File: config.mk
export PLATFORM = ihp-sg13g2
export DESIGN_NAME = cpu_seq
export DESIGN_NICKNAME = d
export VERILOG_FILES = /design/src/rtl/cpu_seq.sv
export SDC_FILE = /design/constraint.sdc
export NUM_CORES = 1
export LEC_CHECK = 0
export ABC_CLOCK_PERIOD_IN_PS = 2540
export CAP_MARGIN = 10
export CORE_UTILIZATION = 24
export CTS_CLUSTER_DIAMETER = 150
export CTS_CLUSTER_SIZE = 8
export DETAILED_ROUTE_END_ITERATION = 6
export DONT_BUFFER_PORTS = 1
export MAX_ROUTING_LAYER = Metal4
export PLACE_DENSITY_LB_ADDON = 0.15
export SLEW_MARGIN = 20
export SYNTH_ARGS = -nofsm -noshare
export SYNTH_HDL_FRONTEND = slang
export SYNTH_SLANG_ARGS = --single-unit
File: constraint.sdc
create_clock -name clk -period 2.54 [get_ports clk]
set_input_delay 0.381 -clock clk [delete_from_list [all_inputs] [get_ports clk]]
set_output_delay 0.381 -clock clk [all_outputs]
set_load 0.02 [all_outputs]
File: src/rtl/cpu_seq.sv
// Variable-length instruction sequencer for the 8-bit CPU: decodes an opcode class and
// steps one control-state code per clock. Optional interrupt entry under CPU_SEQ_IRQ_EN.
module cpu_seq #(
    parameter int INST_W  = 8,
    parameter int STATE_W = 8,
    parameter int CYC_W   = 4
) (
    input  logic               clk,
    input  logic               reset_n,
    input  logic [INST_W-1:0]  instruction,
    input  logic               stall,
    input  logic               resume,
`ifdef CPU_SEQ_IRQ_EN
    input  logic               irq,
    output logic               irq_ack,
`endif
    output logic [STATE_W-1:0] state,
    output logic [CYC_W-1:0]   cycle,
    output logic [7:0]         opcode,
    output logic               inst_done,
    output logic               illegal,
    output logic               halted
);

    if (2**CYC_W < 9) begin : g_cyc_w_check
        $error("cpu_seq: CYC_W must satisfy 2**CYC_W >= 9");
    end
    if (INST_W < 8) begin : g_inst_w_check
        $error("cpu_seq: INST_W must be at least 8");
    end
    if (STATE_W < 5) begin : g_state_w_check
        $error("cpu_seq: STATE_W must be at least 5");
    end

    typedef enum logic [4:0] {
        S_NEXT       = 5'h00,
        S_FETCH_PC   = 5'h01,
        S_FETCH_INST = 5'h02,
        S_HALT       = 5'h03,
        S_JUMP       = 5'h04,
        S_OUT        = 5'h05,
        S_ALU_OUT    = 5'h06,
        S_ALU_EXEC   = 5'h07,
        S_MOV_STORE  = 5'h08,
        S_MOV_FETCH  = 5'h09,
        S_MOV_LOAD   = 5'h0A,
        S_FETCH_SP   = 5'h0C,
        S_PC_STORE   = 5'h0D,
        S_TMP_JUMP   = 5'h0E,
        S_RET        = 5'h0F,
        S_INC_SP     = 5'h10,
        S_SET_ADDR   = 5'h11,
        S_IN         = 5'h12,
        S_REG_STORE  = 5'h13,
        S_SET_REG    = 5'h14,
        S_IRQ_VEC    = 5'h15
    } seq_state_t;

    // OP_BAD is an internal marker for an undecodable class; it is never registered.
    typedef enum logic [7:0] {
        OP_NOP  = 8'h00,
        OP_CALL = 8'h01,
        OP_RET  = 8'h02,
        OP_OUT  = 8'h03,
        OP_IN   = 8'h04,
        OP_HLT  = 8'h05,
        OP_CMP  = 8'h06,
        OP_LDI  = 8'h10,
        OP_JMP  = 8'h18,
        OP_PUSH = 8'h20,
        OP_POP  = 8'h28,
        OP_ALU  = 8'h40,
        OP_MOV  = 8'h80,
        OP_BAD  = 8'hFF
    } op_t;

    function automatic op_t decode_class(input logic [7:0] b);
        op_t r;
        casez (b)
            8'h00:         r = OP_NOP;
            8'h01:         r = OP_CALL;
            8'h02:         r = OP_RET;
            8'h03:         r = OP_OUT;
            8'h04:         r = OP_IN;
            8'h05:         r = OP_HLT;
            8'h06:         r = OP_CMP;
            8'b00_010_???: r = OP_LDI;
            8'b00_011_???: r = OP_JMP;
            8'b00_100_???: r = OP_PUSH;
            8'b00_101_???: r = OP_POP;
            8'b01_???_000: r = OP_ALU;
            8'b10_??????:  r = OP_MOV;
            default:       r = OP_BAD;
        endcase
        return r;
    endfunction

    // k is the step index after the fetch pair, i.e. cycle-2.
    function automatic seq_state_t class_step(input op_t op, input logic [2:0] k);
        seq_state_t s0, s1, s2, s3, s4, r;
        s0 = S_NEXT; s1 = S_NEXT; s2 = S_NEXT; s3 = S_NEXT; s4 = S_NEXT;
        case (op)
            OP_LDI:  begin s0 = S_FETCH_PC;  s1 = S_SET_REG; end
            OP_JMP:  begin s0 = S_FETCH_PC;  s1 = S_JUMP; end
            OP_MOV:  begin s0 = S_MOV_FETCH; s1 = S_MOV_LOAD; s2 = S_MOV_STORE; end
            OP_ALU:  begin s0 = S_ALU_EXEC;  s1 = S_ALU_OUT; end
            OP_CMP:  begin s0 = S_ALU_EXEC; end
            OP_PUSH: begin s0 = S_FETCH_SP;  s1 = S_REG_STORE; end
            OP_POP:  begin s0 = S_INC_SP;    s1 = S_FETCH_SP; s2 = S_SET_REG; end
            OP_RET:  begin s0 = S_INC_SP;    s1 = S_FETCH_SP; s2 = S_RET; end
            OP_IN:   begin s0 = S_FETCH_PC;  s1 = S_SET_ADDR; s2 = S_IN; end
            OP_OUT:  begin s0 = S_FETCH_PC;  s1 = S_SET_ADDR; s2 = S_OUT; end
            OP_CALL: begin
                s0 = S_FETCH_PC; s1 = S_SET_REG; s2 = S_FETCH_SP;
                s3 = S_PC_STORE; s4 = S_TMP_JUMP;
            end
            OP_HLT:  begin s0 = S_HALT; end
            default: begin s0 = S_NEXT; end
        endcase
        case (k)
            3'd0:    r = s0;
            3'd1:    r = s1;
            3'd2:    r = s2;
            3'd3:    r = s3;
            3'd4:    r = s4;
            default: r = S_NEXT;
        endcase
        return r;
    endfunction

    seq_state_t       cur_state, nxt_state;
    op_t              cur_op, nxt_op, dec_op;
    logic [CYC_W-1:0] nxt_cycle;
    logic             nxt_done, nxt_illegal;
`ifdef CPU_SEQ_IRQ_EN
    logic             irq_mode, nxt_irq_mode;
`endif

    always_comb begin
        dec_op      = decode_class(instruction[INST_W-1 -: 8]);
        nxt_state   = cur_state;
        nxt_cycle   = cycle;
        nxt_op      = cur_op;
        nxt_done    = inst_done;
        nxt_illegal = illegal;
`ifdef CPU_SEQ_IRQ_EN
        nxt_irq_mode = irq_mode;
`endif
        if (!stall) begin
            nxt_done    = 1'b0;
            nxt_illegal = 1'b0;
            if (cur_state == S_HALT) begin
`ifdef CPU_SEQ_IRQ_EN
                if (irq) begin
                    nxt_state    = S_FETCH_SP;
                    nxt_cycle    = CYC_W'(1);
                    nxt_irq_mode = 1'b1;
                end else
`endif
                if (resume) begin
                    nxt_state = S_NEXT;
                    nxt_cycle = '0;
                    nxt_done  = 1'b1;
                end
            end else begin
`ifdef CPU_SEQ_IRQ_EN
                if (irq_mode) begin
                    case (cycle)
                        CYC_W'(1): nxt_state = S_PC_STORE;
                        CYC_W'(2): nxt_state = S_IRQ_VEC;
                        default:   nxt_state = S_NEXT;
                    endcase
                end else if (cycle == '0 && irq) begin
                    nxt_state    = S_FETCH_SP;
                    nxt_irq_mode = 1'b1;
                end else
`endif
                if (cycle > CYC_W'(7)) begin
                    nxt_state   = S_NEXT;
                    nxt_illegal = 1'b1;
                end else if (cycle == '0) begin
                    nxt_state = S_FETCH_PC;
                end else if (cycle == CYC_W'(1)) begin
                    nxt_state = S_FETCH_INST;
                end else if (cycle == CYC_W'(2)) begin
                    if (dec_op == OP_BAD) begin
                        nxt_op      = OP_NOP;
                        nxt_state   = S_NEXT;
                        nxt_illegal = 1'b1;
                    end else begin
                        nxt_op    = dec_op;
                        nxt_state = class_step(dec_op, 3'd0);
                    end
                end else begin
                    nxt_state = class_step(cur_op, 3'(cycle - CYC_W'(2)));
                    // NOP and HLT never legitimately reach a step past decode.
                    if (cur_op == OP_NOP || cur_op == OP_HLT) begin
                        nxt_state   = S_NEXT;
                        nxt_illegal = 1'b1;
                    end
                end
                if (nxt_state == S_NEXT) begin
                    nxt_cycle = '0;
                    nxt_done  = 1'b1;
`ifdef CPU_SEQ_IRQ_EN
                    nxt_irq_mode = 1'b0;
`endif
                end else begin
                    nxt_cycle = cycle + CYC_W'(1);
                end
            end
        end
    end

    always_ff @(posedge clk) begin
        if (!reset_n) begin
            cur_state <= S_NEXT;
            cycle     <= '0;
            cur_op    <= OP_NOP;
            inst_done <= 1'b0;
            illegal   <= 1'b0;
            halted    <= 1'b0;
`ifdef CPU_SEQ_IRQ_EN
            irq_mode  <= 1'b0;
            irq_ack   <= 1'b0;
`endif
        end else begin
            cur_state <= nxt_state;
            cycle     <= nxt_cycle;
            cur_op    <= nxt_op;
            inst_done <= nxt_done;
            illegal   <= nxt_illegal;
            halted    <= (nxt_state == S_HALT);
`ifdef CPU_SEQ_IRQ_EN
            irq_mode  <= nxt_irq_mode;
            irq_ack   <= (nxt_state == S_IRQ_VEC);
`endif
        end
    end

    assign state  = STATE_W'(cur_state);
    assign opcode = cur_op;

endmodule

==> results of run 1 <==
stage by stage:
step           util, %  cells  worst slack [ps]  hold WS [ps]  area (sq um)
2_1_floorplan        -    254              1153         331.3          3348
3_3_place_gp     24.04    254             837.7         323.6          3128
3_5_place_dp     24.04    254             843.5         320.8          3128
4_1_cts          24.64    260             818.5         265.6          3206
5_1_grt          24.64    260             656.4         260.8          3206
6_report         24.64    260             807.3         274.8          3206
path summary, 6_finish.rpt:
kind | startpoint | to | slack [ps] | cells past startpoint
worst min-delay path | reset_n | cycle[2] | 270 | 1
worst min register to register | opcode[6] | opcode[6] | 340 | 2
worst max register to register | opcode[4] | cycle[0] | 810 | 9
worst max-delay path | opcode[4] | cycle[0] | 810 | 9
synthesized netlist by cell type:
master                count
sg13g2_buf_8              5
sg13g2_nand2_1           19
sg13g2_nor2_1            30
sg13g2_or4_1              4
sg13g2_o21ai_1           13
sg13g2_tiehi              1
sg13g2_a21oi_2            4
sg13g2_nor2b_2            1
sg13g2_mux2_1             2
sg13g2_a221oi_1           2
sg13g2_dfrbpq_1          19
sg13g2_a21o_1             5
sg13g2_a21oi_1           18
sg13g2_or2_2              1
sg13g2_nor4_2             5
sg13g2_nor3_2             1
sg13g2_nand3b_1           3
sg13g2_and2_1             9
sg13g2_nor2_2             1
sg13g2_nor3_1             6
sg13g2_a22oi_1           11
sg13g2_and4_1             2
sg13g2_buf_16             3
sg13g2_inv_1             10
sg13g2_nor2b_1            7
sg13g2_nand3_1           12
sg13g2_tielo              1
sg13g2_xnor2_1            2
sg13g2_and3_1             2
sg13g2_buf_2              1
sg13g2_or3_1              1
sg13g2_dlygate4sd2_1      1
sg13g2_xor2_1             2
sg13g2_nand4_1            6
sg13g2_buf_4              2
sg13g2_buf_1              5
sg13g2_or2_1              5
sg13g2_nor4_1             5
sg13g2_nand2b_1           6
state kept, by name (all words and copies together) (netlist names):
signal	count
illegal	1
inst_done	1
cur_state	5
opcode	8
halted	1
cycle	3
layer usage:
layer / vias up / global-route usage (%) / wire, um / part of all wire, %
Metal5: - / - / 0 / 0
Metal2: 761 / 11.21 / 4019 / 55
Metal4: 0 / 0 / 102 / 1.4
Metal1: 864 / - / - / -
Metal3: 18 / 7.168 / 3198 / 44
cell usage in the layout (no fill, tap or decap), types with 5 or more instances in the layout:
cell type	instances
sg13g2_a21o_1	5
sg13g2_a21oi_1	18
sg13g2_a22oi_1	11
sg13g2_and2_1	9
sg13g2_buf_1	17
sg13g2_buf_4	5
sg13g2_dfrbpq_1	19
sg13g2_inv_1	11
sg13g2_nand2_1	19
sg13g2_nand2b_1	6
sg13g2_nand3_1	12
sg13g2_nand4_1	6
sg13g2_nor2_1	30
sg13g2_nor2b_1	7
sg13g2_nor3_1	6
sg13g2_nor4_1	5
sg13g2_nor4_2	5
sg13g2_o21ai_1	13
sg13g2_or2_1	5
sg13g2_tiehi	19
cell families (layout without fill, tap and decap cells):
group	after synthesis	in the layout	synth area share, %
compound gates	53	53	17.25
mux	2	2	1.136
xor+xnor	4	4	1.817
other cells	2	23	0.4543
flops	19	19	29.13
buf+inv	27	33	12.44
simple gates	126	126	37.77
layout make-up:
type                       instances  area, sq um  share of cell area [%]
inverter                          10        54.43                   1.698
clock buffer                       5        72.58                   2.264
sequential                        19        930.8                   29.03
timing repair buffer              17        123.4                   3.848
tie                               23        166.9                   5.207
multi-input combinational        185         1853                   57.78
clock inverter                     1        5.443                  0.1698
power breakdown:
part           internal, mW  total (mW)  switching [mW]
registers             0.414       0.421         0.00701
clock network        0.0737       0.152          0.0773
logic                0.0259      0.0746          0.0486
==> flow_metrics.tcl, run 1 <==
set metrics [dict create \
    crit_buf_inv 1 \
    timing.slew.headroom_pct 89.14 \
    synth.cell_area_sq_um 3195 \
    maximum_number_of_pins_on_one_net_before_global_route_repair 13 \
    timing.setup.tns_ps 0 \
    fin_crit_ps 1733 \
    powerDensity_nw_per_um2 201.9 \
    grt_util_all_layers_pct 6.217 \
    num_vias 1643 \
    core_box_area_sq_um 13010 \
    tritoncts_clock_tree "done" \
    yosys_warnings 1 \
    floorplan.rows 30 \
    tap_cells 0 \
    static-leakage-power_nw 613.6 \
    criticalPathCategory "flip-flop to flip-flop" \
    worst_path_max_delay_cell "sg13g2_nor4_2" \
    dp_hpwl_um 6001 \
    n_antenna_cell 0 \
    synth.largest_area_cell "sg13g2_dfrbpq_1" \
    post_cts_gate_resize_count 0 \
    drt-pass1-iter-count 4 \
    max_cap_viol_count 0 \
    worst-endpoint-arrival_ps 1800 \
    cpMostUsedCell "sg13g2_nor4_2" \
    dieWidth_um 150.4 \
    critPathLaunchType "flip-flop" \
    drtAntennaViolNets 0 \
    initial_core_util_pct 24.56 \
    clock_input_transition_at_the_sequential_cells_of_the_worst_setup_and_hold_paths_ps 50 \
    timing_max_transition_violations_final 0 \
    gpl.final_weighted_congestion 0.6253 \
    max_fanout_violation_count 0 \
    insertion_delay_of_the_later_clocked_pin_in_the_worst_skew_pair_ps 190 \
    setup.worst_path.end_class "flip-flop" \
    buffer_count_from_post_cts_setup_fixing 0 \
    pin_count 35 \
    max_freq_ghz 0.5771 \
    buffer_ports.inserted 0 \
    yosys.cell_types.count 39 \
    synthTopCellsByArea "sg13g2_dfrbpq_1 29%, sg13g2_nor2_1 6.8%, sg13g2_a21oi_1 5.1%" \
    route.detailed.wl_per_inst_um 28.16 \
    die_height_um 150.4 \
    routed_wirelength_um 7321 \
    nNetsFinal 273 \
    post_synth_inst_count 233 \
    report.final.setup_viol 0 \
    timing.critical_path.cells "buf_1, nor4_2, nand3_1, a21oi_1, nor2_1, a22oi_1, nor4_2, or4_1, a21oi_2" \
    worst_path_dominant_cell_family "simple AND/OR/NAND/NOR gates" \
    first_global_vias 1673 \
    grt-ovfl-total 0 \
    cts_hold_buffers 0 \
    fillerInstances 944 \
    hold_path.class "input pin to flip-flop" \
    hold_viol_final 0 \
    synth-seq-area-share_pct 29.13 \
    post_synth.cell_area_avg_sq_um 13.71 \
    grt_pass1_wl_um 11100 \
    antenna_found_initial 0 \
    critPathMaxFanout 7 \
    post-layout-total-power_mw 0.6474 \
    cts_num_sinks 19 \
    synthDominantCellAreaShare_pct 29.13 \
    worst_ir_drop_vdd_mv 0.8513 \
    avgViaCountPerCell 6.319 \
    detail_route.iter0.violations 91 \
    htree_num_levels 2 \
    cts_inserted_buffers 5 \
    syn_to_final_growth_pct 0.3406 \
    worst_pin_slew_ps 272.3 \
    drt_drc_violations_left 0 \
    grt_setup_unrepaired "false" \
    clockRootBuffer "sg13g2_buf_4" \
    drive_above_1_share_pct 6.923 \
    required_ps 2610 \
    status "finished, final reports clean" \
    die_area_sq_um 22610 \
    clock_path_buffers 2 \
    postSynthRegisterBits 19 \
    layout_worst_path_cycle_share_pct 68.21 \
    slowest_stage_delay_on_critical_path_ps 280 \
    finClkSkew_ps 8.661 \
]
(Power assumes the default switching activity.)
==> inputs of run 2 (changes only) <==
Settings changed: ABC_AREA set to 1, ABC_CLOCK_PERIOD_IN_PS 2540 to 1600.
Clock period 2.54 ns to 1.6 ns, I/O delays scaled along.
==> run 2 against run 1 <==
  * Maximum frequency up 22%
  * Critical path type unchanged
  * Via count decreased by 12%
  * Cell count is 3.5% higher
  * Critical endpoint is now cycle[1]
  * Highest routed layer unchanged
==> flow_metrics.tcl, run 2 <==
set metrics [dict create \
    status "finished, final reports clean" \
    placed_cells_incl_taps 263 \
    p_int_mw 0.9229 \
    worst_ir_drop_vdd_mv 3.008 \
    post-layout-total-power_mw 1.283 \
    timing.slew.headroom_pct 90.40 \
    criticalPathCategory "flip-flop to flip-flop" \
    dieWidth_um 140.3 \
    critPathMaxFanout 5 \
    layout_worst_path_cycle_share_pct 88.95 \
    max_freq_ghz 0.7026 \
    max_fanout_violation_count 0 \
    pin_count 35 \
    gpl.final_weighted_congestion 0.6064 \
    post_cts_gate_resize_count 0 \
    timing.critical_path.cells "nor2_2, nand2_2, nor2_2, nand2_2, nor2_2, nand2_1, nand2_1, nor2_1, o21ai_1, nor2_1, nand3_1, nand2_1, nand2_2, nand2_2, nor2_1" \
    synthMostInstantiatedCell "sg13g2_nor2_1" \
    power.share.switching_pct 28.02 \
    n_antenna_cell 0 \
    tap_cells 0 \
    grt-ovfl-total 0 \
    buffer_count_from_post_cts_setup_fixing 0 \
    cts_num_sinks 19 \
    synth_commonest_cells "44 x sg13g2_nor2_1, 39 x sg13g2_nand2_1, 31 x sg13g2_inv_1" \
    drt-pass1-iter-count 4 \
    postSynthRegisterBits 19 \
    post_synth_inst_count 232 \
    top_library_cells_by_usage_in_the_layout_fill_and_taps_aside "44 x sg13g2_nor2_1, 39 x sg13g2_nand2_1, 32 x sg13g2_inv_1, 19 x sg13g2_dfrbpq_1, 19 x sg13g2_tiehi" \
    cts_inserted_buffers 5 \
    powerDensity_nw_per_um2 433.5 \
    yosys.cell_types.count 26 \
    synth.largest_area_cell "sg13g2_dfrbpq_1" \
    grt_setup_unrepaired "false" \
    clockRootBuffer "sg13g2_buf_4" \
    clock_input_transition_at_the_sequential_cells_of_the_worst_setup_and_hold_paths_ps 50 \
    worst_path_max_delay_cell "sg13g2_dfrbpq_1" \
    report.final.setup_viol 0 \
    clock_path_buffers 2 \
    routed_wirelength_um 6035 \
    drtAntennaViolNets 0 \
    synthDominantCellAreaShare_pct 34.95 \
    post_synth.cell_area_avg_sq_um 11.48 \
    synthTopCellsByArea "sg13g2_dfrbpq_1 35%, sg13g2_nor2_1 12%, sg13g2_nand2_1 11%" \
    critPathLaunchType "flip-flop" \
    finClkSkew_ps 6.455 \
    cts_hold_buffers 0 \
    synth.cell_area_sq_um 2664 \
    timing.setup.tns_ps 0 \
    nNetsFinal 282 \
    buffer_ports.inserted 0 \
    worst-endpoint-arrival_ps 1490 \
    fin_crit_ps 1423 \
    first_global_vias 1575 \
    worst_pin_slew_ps 240.6 \
    avgViaCountPerCell 5.387 \
    syn_to_final_growth_pct 11.10 \
    layout_commonest_cell "sg13g2_nor2_1" \
    dp_hpwl_um 5142 \
    drive_above_1_share_pct 7.063 \
    cpMostUsedCell "sg13g2_nand2_2" \
    fillerInstances 793 \
    dpl_worst_slack_ps 174.1 \
    layout.cells.non_filler 269 \
    largest_register_ff_count 8 \
    dominantRegCellSynth "sg13g2_dfrbpq_1" \
    insertion_delay_of_the_later_clocked_pin_in_the_worst_skew_pair_ps 190 \
    num_vias 1449 \
    setup.worst_path.end_class "flip-flop" \
    tritoncts_clock_tree "done" \
    antenna_found_initial 0 \
    htree_num_levels 2 \
    power.net_switching_mw 0.3594 \
    core_box_area_sq_um 10680 \
    route.detailed.wl_per_inst_um 22.43 \
    initial_core_util_pct 24.94 \
    floorplan.rows 27 \
    required_ps 1670 \
    static-leakage-power_nw 479.1 \
    maximum_number_of_pins_on_one_net_before_global_route_repair 12 \
    grt_pass1_wl_um 9864 \
    detail_route.iter0.violations 72 \
    yosys_warnings 1 \
    grt_util_all_layers_pct 6.250 \
    hold_viol_final 0 \
    clkPwrFrac_pct 18.5 \
    die_height_um 140.3 \
    combPwrFrac_pct 23.0 \
    timing_max_transition_violations_final 0 \
    synth-seq-area-share_pct 34.95 \
    die_area_sq_um 19700 \
    max_cap_viol_count 0 \
    drt_drc_violations_left 0 \
    hold_path.class "input pin to flip-flop" \
    seq_power_share_pct 58.4 \
    slowest_stage_delay_on_critical_path_ps 230 \
    postLayoutSetupSlackWorst_ps 176.8 \
]
run 2: cell count changes in the layout (fill, tap and decap cells not counted), moves of 6 or more:
cell | before | now
sg13g2_nand2_1 | 19 | 39
sg13g2_inv_1 | 11 | 32
sg13g2_and2_1 | 9 | 2
sg13g2_nor2_1 | 30 | 44
sg13g2_a22oi_1 | 11 | 5
sg13g2_nand2_2 | 0 | 6
run 2: cell type report:
cell class                 count  area [sq um]  share of cell area [%]
multi-input combinational    174          1499                   50.64
sequential                    19         930.8                   31.45
inverter                      31         168.7                   5.702
tie                           23         166.9                   5.641
timing repair buffer          16         116.1                   3.924
clock buffer                   5         72.58                   2.452
clock inverter                 1         5.443                  0.1839
run 2: power groups by stage:
stage,registers (mW),clock network [mW],logic [mW]
after floorplan,0.767,0,0.211
after global placement,0.761,0,0.302
after detailed placement,0.761,0,0.297
after CTS,0.752,0.254,0.298
after global routing,0.757,0.274,0.339
final,0.750,0.238,0.296
run 2: logic make-up after synthesis:
group,count (synthesis),synth area share [%]
other cells,2,0.5450
xor+xnor,2,1.090
flops,19,34.95
compound gates,42,15.05
buf+inv,37,8.243
simple gates,130,40.13
run 2: worst max-delay path, delay by kind of cell, from the launching register on:
family,cells,cell delay (ps)
AOI/OAI and AO/OA,1,60
and+or+nand+nor,14,1020
DFF,1,230
run 2: worst paths after layout:
check | from | end | slack [ps] | cells past startpoint
worst max-delay path | opcode[4] | cycle[1] | 180 | 15
worst min-delay path | reset_n | opcode[2] | 140 | 2
worst max register to register | opcode[4] | cycle[1] | 180 | 15
worst min register to register | illegal | illegal | 370 | 2
run 2: per-stage QoR:
| stage | util (%) | area (sq um) | hold slack [ps] |
|---|---|---|---|
| after global placement | 26.98 | 2881 | 341.4 |
| after detailed placement | 26.98 | 2881 | 343.7 |
| after floorplan | - | 2816 | 331.7 |
| after global routing | 27.71 | 2959 | 131.9 |
| after CTS | 27.71 | 2959 | 136.1 |
| final | 27.71 | 2959 | 135.7 |
run 2: metal layers:
metal / track usage [%] / up-vias / routed length, um
Metal3: 7.009 / 12 / 2629
Metal5: - / - / 0
Metal1: - / 809 / -
Metal2: 11.29 / 628 / 3302
Metal4: 0.2130 / 0 / 103
==> inputs of run 3 (changes only) <==
Settings changed: GPL_TIMING_DRIVEN set to 0.
==> run 3 against run 2 <==
  * Maximum frequency fell by 0.93%
  * Clock skew down 1.9 ps
  * Non-clock buffer count shrank 8
  * Critical path depth shrank 3
  * Sequential power is 3.6% higher
  * Register-to-register slack about the same
  * Largest power group unchanged
==> flow_metrics.tcl, run 3 (same netlist as run 2, synthesis figures left out) <==
set metrics [dict create \
    fin_crit_ps 1437 \
    critPathMaxFanout 7 \
    required_ps 1670 \
    criticalPathCategory "flip-flop to flip-flop" \
    critPathLaunchType "flip-flop" \
    detail_route.iter0.violations 71 \
    worst_ir_drop_vdd_mv 2.738 \
    max_freq_ghz 0.6961 \
    fillerInstances 786 \
    drtAntennaViolNets 0 \
    gpl.final_weighted_congestion 0.6076 \
    antenna_found_initial 0 \
    static-leakage-power_nw 480.3 \
    clock_input_transition_at_the_sequential_cells_of_the_worst_setup_and_hold_paths_ps 40 \
    insertion_delay_of_the_later_clocked_pin_in_the_worst_skew_pair_ps 190 \
    top_library_cells_by_usage_in_the_layout_fill_and_taps_aside "42 x sg13g2_nor2_1, 38 x sg13g2_nand2_1, 32 x sg13g2_inv_1, 19 x sg13g2_tiehi, 18 x sg13g2_a21oi_1" \
    dr_wl_metal4_um 130 \
    pin_count 35 \
    setup.worst_path.end_class "flip-flop" \
    layout_commonest_cell "sg13g2_nor2_1" \
    worst_pin_slew_ps 218.1 \
    hold_path.class "input pin to flip-flop" \
    status "finished, final reports clean" \
    grt_pass1_wl_um 9489 \
    worst_path_max_delay_cell "sg13g2_dfrbpq_1" \
    routed_wirelength_um 5844 \
    tap_cells 0 \
    powerDensity_nw_per_um2 433.6 \
    drive_above_1_share_pct 12.26 \
    floorplan.rows 27 \
    die_height_um 140.3 \
    max_cap_viol_count 0 \
    postLayoutCoreUtil_pct 27.64 \
    grt-ovfl-total 0 \
    core_box_area_sq_um 10680 \
    htree_num_levels 2 \
    worst-endpoint-arrival_ps 1500 \
    maximum_number_of_pins_on_one_net_before_global_route_repair 9 \
    report.final.setup_viol 0 \
    dieWidth_um 140.3 \
    nNetsFinal 274 \
    dp_hpwl_um 4998 \
    largest_register_ff_count 8 \
    layout_worst_path_cycle_share_pct 89.79 \
    route.detailed.wl_per_inst_um 22.39 \
    drt_drc_violations_left 0 \
    drt-pass1-iter-count 4 \
    clockRootBuffer "sg13g2_buf_4" \
    initial_core_util_pct 24.94 \
    grt_util_all_layers_pct 6.079 \
    slowest_stage_delay_on_critical_path_ps 320 \
    max_fanout_violation_count 0 \
    avgViaCountPerCell 5.556 \
    detailroute.wirelength.metal3_um 2544 \
    worst_path_dominant_cell_family "simple AND/OR/NAND/NOR gates" \
    hold_viol_final 0 \
    crit_buf_inv 2 \
    buffer_ports.inserted 0 \
    syn_to_final_growth_pct 10.83 \
    first_global_vias 1509 \
    timing.slew.headroom_pct 91.30 \
    cts_hold_buffers 0 \
    routedLengthmetal2_um 3169 \
    timing_max_transition_violations_final 0 \
    cts_num_sinks 19 \
    cts_inserted_buffers 5 \
    setup.reg_to_reg.worst_slack_ps 160 \
    die_area_sq_um 19700 \
    clock_path_buffers 2 \
    n_antenna_cell 0 \
    timing.critical_path.cells "inv_1, nor3_2, inv_1, a21oi_1, nor2_1, nand2_1, o21ai_1, nand3_1, nand2_1, nand2_2, nand2_2, nor2_1" \
    finClkSkew_ps 4.568 \
    post-layout-total-power_mw 1.280 \
    tritoncts_clock_tree "done" \
    num_vias 1450 \
]
-- run 3: changes by cell type in the layout (fill, tap and decap cells not counted), sizes merged --
cell / before / now
buf: 21 / 13
-- run 3: cell type report --
type | instances | area (sq um) | share of cell area (%)
repair buffers | 2 | 14.52 | 0.4917
inverters | 31 | 168.7 | 5.716
flip-flops and latches | 19 | 941.7 | 31.90
clock inverters | 1 | 5.443 | 0.1844
multi-input cells | 174 | 1531 | 51.87
clock buffers | 5 | 72.58 | 2.459
plain buffers | 6 | 50.80 | 1.721
tie cells | 23 | 166.9 | 5.655
-- run 3: path summary, 6_finish.rpt --
path	start	endpoint	depth (start not counted)
setup / recovery	cycle[1]	cycle[0]	12
hold / removal	reset_n	cur_state[0]	2
setup reg to reg	cycle[1]	cycle[0]	12
hold reg to reg	illegal	illegal	2
-- run 3: repair_timing --
action                                  CTS  global route
endpoints found under the setup margin    0             6
resized for setup                         0            12
setup buffers                             0             0
-- run 3: metal layers --
metal | part of all wire (%) | vias to the layer above | global-route usage, %
Metal1 | - | 793 | -
Metal2 | 54 | 634 | 11.08
Metal3 | 44 | 23 | 6.721
Metal4 | 2.2 | 0 | 0.2367
Metal5 | 0 | - | -
-- run 3: where the power goes --
| group | switching [mW] | total [mW] | internal (mW) |
|---|---|---|---|
| logic | 0.177 | 0.271 | 0.0942 |
| registers | 0.0657 | 0.777 | 0.711 |
| clock network | 0.115 | 0.232 | 0.117 |
| total | 0.357 | 1.28 | 0.922 |
-- run 3: stage by stage --
step	cells	TNS [ps]	hold slack, ps	setup WS, ps	area (sq um)
3_3_place_gp	253	0	348.4	57.78	2816
4_1_cts	261	0	151.3	71.79	2908
6_report	261	0	158.2	163.3	2952
2_1_floorplan	253	0	331.7	362.7	2816
3_5_place_dp	255	0	354.6	101.0	2830
5_1_grt	261	-0.1418	146.6	-0.1418	2952
